$ cat src/rtl/pal_sync_gen_if.sv
// pal_sync_gen_if: pixel inputs and sync/video outputs of the PAL sync generator.
interface pal_sync_gen_if;
    logic       red_in;
    logic       green_in;
    logic       blue_in;
    logic       csync_out;
    logic       red_out;
    logic       green_out;
    logic       blue_out;
    logic       active_out;
    logic       field_odd;
    logic [9:0] line_num;

    modport master (
        output red_in, green_in, blue_in,
        input  csync_out, red_out, green_out, blue_out, active_out, field_odd, line_num
    );

    modport slave (
        input  red_in, green_in, blue_in,
        output csync_out, red_out, green_out, blue_out, active_out, field_odd, line_num
    );
endinterface

$ cat src/rtl/pal_sync_gen.sv
// pal_sync_gen: interlaced 625-line PAL composite sync and gated 1-bit RGB generator.
// All timing derives from one hcount/line counter pair; every output is registered.
module pal_sync_gen #(
    parameter int H_TOTAL   = 5184,
    parameter int HSYNC_LEN = 381,
    parameter int EQ_LEN    = 190,
    parameter int BROAD_LEN = 2211,
    parameter int ACT_START = 851,
    parameter int ACT_LEN   = 4212
) (
    input  logic          clk,
    input  logic          reset_n,
    pal_sync_gen_if.slave vid
);
    localparam int HW = $clog2(H_TOTAL + 1);
    localparam logic [HW-1:0] H_LAST = HW'(H_TOTAL - 1);
    localparam logic [HW-1:0] H_HALF = HW'(H_TOTAL / 2);
    localparam logic [HW-1:0] W_N    = HW'(HSYNC_LEN);
    localparam logic [HW-1:0] W_E    = HW'(EQ_LEN);
    localparam logic [HW-1:0] W_B    = HW'(BROAD_LEN);
    localparam logic [HW-1:0] A_BEG  = HW'(ACT_START);
    localparam logic [HW-1:0] A_END  = HW'(ACT_START + ACT_LEN);

    logic [HW-1:0] hcount_q, hcount_d, hoff, wid_a, wid_b;
    logic [9:0]    line_q, line_d, line_num_q;
    logic [2:0]    rgb_q, rgb_d;
    logic          csync_q, csync_d, active_q, active_d, field_q, slot_b, act_line;

    always_comb begin
        hcount_d = (hcount_q == H_LAST) ? '0 : hcount_q + 1'b1;
        line_d   = (hcount_q != H_LAST) ? line_q : (line_q == 10'd625) ? 10'd1 : line_q + 10'd1;
        // Pulse width of each half-line slot; zero width means no pulse in that slot.
        wid_a    = (line_q <= 10'd3 || line_q == 10'd314 || line_q == 10'd315) ? W_B
                 : (line_q <= 10'd5 || (line_q >= 10'd311 && line_q <= 10'd318) || line_q >= 10'd624) ? W_E
                 : W_N;
        wid_b    = (line_q <= 10'd2 || (line_q >= 10'd313 && line_q <= 10'd315)) ? W_B
                 : (line_q <= 10'd5 || (line_q >= 10'd311 && line_q <= 10'd317) || line_q >= 10'd623) ? W_E
                 : '0;
        slot_b   = hcount_q >= H_HALF;
        hoff     = slot_b ? hcount_q - H_HALF : hcount_q;
        csync_d  = hoff >= (slot_b ? wid_b : wid_a);
        act_line = (line_q >= 10'd23 && line_q <= 10'd310) || (line_q >= 10'd336 && line_q <= 10'd623);
        active_d = act_line && hcount_q >= A_BEG && hcount_q < A_END;
        rgb_d    = {vid.red_in, vid.green_in, vid.blue_in} & {3{active_d}};
    end

    always_ff @(posedge clk or negedge reset_n) begin
        if (!reset_n) begin
            hcount_q   <= '0;
            line_q     <= 10'd1;
            csync_q    <= 1'b1;
            rgb_q      <= 3'b000;
            active_q   <= 1'b0;
            field_q    <= 1'b1;
            line_num_q <= 10'd1;
        end else begin
            hcount_q   <= hcount_d;
            line_q     <= line_d;
            csync_q    <= csync_d;
            rgb_q      <= rgb_d;
            active_q   <= active_d;
            field_q    <= line_q <= 10'd312;
            line_num_q <= line_q;
        end
    end

    assign vid.csync_out  = csync_q;
    assign vid.red_out    = rgb_q[2];
    assign vid.green_out  = rgb_q[1];
    assign vid.blue_out   = rgb_q[0];
    assign vid.active_out = active_q;
    assign vid.field_odd  = field_q;
    assign vid.line_num   = line_num_q;
endmodule
$ cat src/flat_wrapper.sv
// flat-port wrapper written by rule: the top's interface ports become plain ports
module pal_sync_gen_flat 
#(
    parameter int H_TOTAL   = 5184,
    parameter int HSYNC_LEN = 381,
    parameter int EQ_LEN    = 190,
    parameter int BROAD_LEN = 2211,
    parameter int ACT_START = 851,
    parameter int ACT_LEN   = 4212
)
  (clk, reset_n, vid_red_in, vid_green_in, vid_blue_in, vid_csync_out, vid_red_out, vid_green_out, vid_blue_out, vid_active_out, vid_field_odd, vid_line_num);
  pal_sync_gen_if vid_i ();
  input  logic clk;
  input  logic reset_n;
  input wire logic [$bits(vid_i.red_in)-1:0] vid_red_in;
  input wire logic [$bits(vid_i.green_in)-1:0] vid_green_in;
  input wire logic [$bits(vid_i.blue_in)-1:0] vid_blue_in;
  output wire logic [$bits(vid_i.csync_out)-1:0] vid_csync_out;
  output wire logic [$bits(vid_i.red_out)-1:0] vid_red_out;
  output wire logic [$bits(vid_i.green_out)-1:0] vid_green_out;
  output wire logic [$bits(vid_i.blue_out)-1:0] vid_blue_out;
  output wire logic [$bits(vid_i.active_out)-1:0] vid_active_out;
  output wire logic [$bits(vid_i.field_odd)-1:0] vid_field_odd;
  output wire logic [$bits(vid_i.line_num)-1:0] vid_line_num;
  assign vid_i.red_in = vid_red_in;
  assign vid_i.green_in = vid_green_in;
  assign vid_i.blue_in = vid_blue_in;
  assign vid_csync_out = vid_i.csync_out;
  assign vid_red_out = vid_i.red_out;
  assign vid_green_out = vid_i.green_out;
  assign vid_blue_out = vid_i.blue_out;
  assign vid_active_out = vid_i.active_out;
  assign vid_field_odd = vid_i.field_odd;
  assign vid_line_num = vid_i.line_num;
  pal_sync_gen #(.H_TOTAL(H_TOTAL), .HSYNC_LEN(HSYNC_LEN), .EQ_LEN(EQ_LEN), .BROAD_LEN(BROAD_LEN), .ACT_START(ACT_START), .ACT_LEN(ACT_LEN)) u_core (.clk(clk), .reset_n(reset_n), .vid(vid_i));
endmodule
$ cat config.mk
export PLATFORM = ihp-sg13g2
export DESIGN_NAME = pal_sync_gen_flat
export DESIGN_NICKNAME = d
export VERILOG_FILES = /design/src/rtl/pal_sync_gen_if.sv /design/src/rtl/pal_sync_gen.sv /design/src/flat_wrapper.sv
export SDC_FILE = /design/constraint.sdc
export NUM_CORES = 1
export LEC_CHECK = 0
export BUFFER_PORTS_ARGS = -buffer_cell sg13g2_buf_2
export CORE_MARGIN = 30
export CORE_UTILIZATION = 50
export DETAILED_ROUTE_END_ITERATION = 10
export HOLD_SLACK_MARGIN = 0.05
export PLACE_DENSITY_LB_ADDON = 0.15
export SETUP_SLACK_MARGIN = 0.1
export SLEW_MARGIN = 20
export SYNTH_ARGS = -nofsm -noshare
export SYNTH_HDL_FRONTEND = slang
export SYNTH_SLANG_ARGS = --single-unit
export TNS_END_PERCENT = 30
$ cat constraint.sdc
create_clock -name clk -period 3.4 [get_ports clk]
set_clock_uncertainty 0.2 [all_clocks]
set_input_delay 0.85 -clock clk [delete_from_list [all_inputs] [get_ports clk]]
set_output_delay 0.85 -clock clk [all_outputs]
set_load 0.02 [all_outputs]
==> out/qor.yml <==
status: "finished, final reports clean"
syn_inst: 248
rsz0062_at_grt: "no"
leakage_nw: 234
finalHoldViolCount: 0
ys_warn_count: 1
synth_area_leaders: "dfrbpq_1 47%, o21ai_1 4.7%, nand2_1 4.5%"
p_sw_mw: 0.108
cp.arrival_ns: 1.88
maxCapViolCount: 0
grt_use_total_pct: 4.43
final_layout_size_suffix_gt1_share_pct: 14.1
die_h_um: 150
yosys_register_bits: 39
hpwl_mm: 5.57
via_count: 1864
synth_top_cell_area_share_pct: 47.5
synth.cell_area_um2: 4030
fin_setup_tns_ns: 0
clock_latency_ns: 0.23
cts_made_buffers: 9
die_x_um: 150
initial_utilization_pct: 51.9
root_buffer: "buf_4"
worstMarginPinSlew_ns: 0.304
setup_viol: 0
max_freq_mhz: 511
globalplace.congestion: 0.488
drt_iter0_drc: 62
multi_input_area_um2: 1870
clockBufferDepth: 2
crit_slowest_cell: "dfrbpq_1"
power_mw: 0.821
crit_path_cell_trace: "buf_1 -> nor4_1 -> o21ai_1 -> buf_1 -> nand2b_1 -> o21ai_1 -> nand2_1 -> a221oi_1 -> a221oi_1 -> or2_1"
start_kind: "register"
portBuffers: 20
grt-ovfl-total: 0
synth.most_common_cell: "dfrbpq_1"
synthDistinctLibCells: 36
max_slew_margin_pct: 87.9
drv_fanout: 0
regArea_um2: 1910
path_class: "reg2reg"
worstPathMaxFanout: 8
synth_flop_cell: "dfrbpq_1"
rows: 23
drcViolationCount: 0
dieArea_um2: 22400
p_comb_share_pct: 1.0
maxSlewViolCount: 0
routed_via_density: 6.59
dr.pass1.iters: 4
crit_buf_inv: 2
core_um2: 7760
seqPwrFrac_pct: 74.7
grt_max_degree: 9
post-route-period-util_pct: 57.5
crit_family: "compound AO/OA/AOI/OAI gates"
finalCriticalPeriod_ns: 1.96
grt_pass1_vias: 1817
antennaDiodeCount: 0
min_path_type: "reg2reg"
wl_per_cell_um: 25.2
postCtsSetupBuffers: 0
clkPwrFrac_pct: 24.3
internal_power_mw: 0.712
ios: 21
wl_mm: 7.13
clock-sinks: 39
cts_hold_buf: 0
cts_resized: 0
grt_antenna_before_repair: 0
critPathMaxStageDelay_ns: 0.27
nets: 289
cp-end-kind: "register"
h-tree-depth: 3
taps: 0
required_ns: 3.32
hold_ws_ns: 0.0623
areaGrowthSynthToFinish_pct: 7.26
ant_nets: 0
vdd_drop_max_mv: 1.45
grt_pass1_wl_mm: 10.9
switching_share_pct: 13.2
syn_avg_cell_area_um2: 16.2
cts_tree: "done"
path_clk_slew_ns: 0.04
powerDensity_nw_per_um2: 190
synth_fp_nets: 253
yosys.area.top_type: "dfrbpq_1"
nFillCells: 434
ys_seq_area_share_pct: 47.5
synth_common_cells: "39 x dfrbpq_1, 25 x nand2_1, 21 x o21ai_1"
## cell families (layout without fill, tap and decap cells)
family | after synthesis | in the layout | synth area share (%)
AO/OA/AOI/OAI | 48 | 48 | 12.5
AND/OR/NAND/NOR | 114 | 114 | 27.0
buffers and inverters | 28 | 63 | 5.99
flip-flops | 39 | 39 | 47.5
multiplexers | 2 | 2 | 0.946
XOR/XNOR | 17 | 17 | 6.13
## layout by cell type, fill, tap and decap left out, drive strengths merged, types with 6 or more instances in the layout
cell type  instances
a21oi             15
a221oi            10
and2               7
and3               6
buf               49
dfrbpq            39
inv               14
nand2             25
nand2b             6
nand3             10
nand4              7
nor2              18
nor3               7
o21ai             21
or2                6
xnor2             12
## registers in the layout (all words and copies together), names as in the netlist
| name | count |
|---|---|
| u_core.hcount_q | 13 |
| u_core.vid.line_num | 10 |
| u_core.line_q | 10 |
| u_core.vid.field_odd | 1 |
| u_core.vid.csync_out | 1 |
| u_core.vid.active_out | 1 |
| u_core.rgb_q | 3 |
## power groups by stage
stage,sequential [mW],combinational [mW],clock (mW)
2_1_floorplan,0.620,0.0000279,0
3_3_place_gp,0.620,0.00862,0
3_5_place_dp,0.620,0.00869,0
4_1_cts,0.612,0.00871,0.204
5_1_grt,0.612,0.00939,0.220
6_report,0.613,0.00844,0.200
## worst paths after layout
check | slack [ns] | start | end | cells after the start
max in group asynchronous | 1.81 | reset_n | u_core.hcount_q[2] | 3
min | 0.06 | u_core.line_q[9] | u_core.vid.line_num[9] | 0
max | 1.44 | u_core.hcount_q[8] | u_core.vid.csync_out | 10
min reg2reg | 0.06 | u_core.line_q[9] | u_core.vid.line_num[9] | 0
min in group asynchronous | 0.67 | reset_n | u_core.line_q[1] | 1
max reg2reg | 1.44 | u_core.hcount_q[8] | u_core.vid.csync_out | 10
## layout make-up
| type | instances | share of cell area (%) |
|---|---|---|
| flip-flops and latches | 39 | 44.2 |
| multi-input cells | 181 | 43.4 |
| repair buffers | 40 | 7.56 |
| clock buffers | 9 | 3.03 |
| inverters | 13 | 1.64 |
| clock inverters | 1 | 0.126 |
## layer usage
layer	vias up	GRT usage, %	wire [um]
Metal1	968	-	-
Metal2	851	10.1	3490
Metal3	43	7.80	3430
Metal4	2	0.103	187
Metal5	-	0	25
## through the flow
stage | util (%) | std cells | setup WS, ns | instance area (um^2)
2_1_floorplan | - | 248 | 1.74 | 4030
3_3_place_gp | 53.9 | 273 | 1.54 | 4180
3_5_place_dp | 53.9 | 273 | 1.47 | 4180
4_1_cts | 55.6 | 283 | 1.46 | 4320
5_1_grt | 55.6 | 283 | 1.31 | 4320
6_report | 55.6 | 283 | 1.44 | 4320
Note: power is estimated with default switching activity, not from simulation.
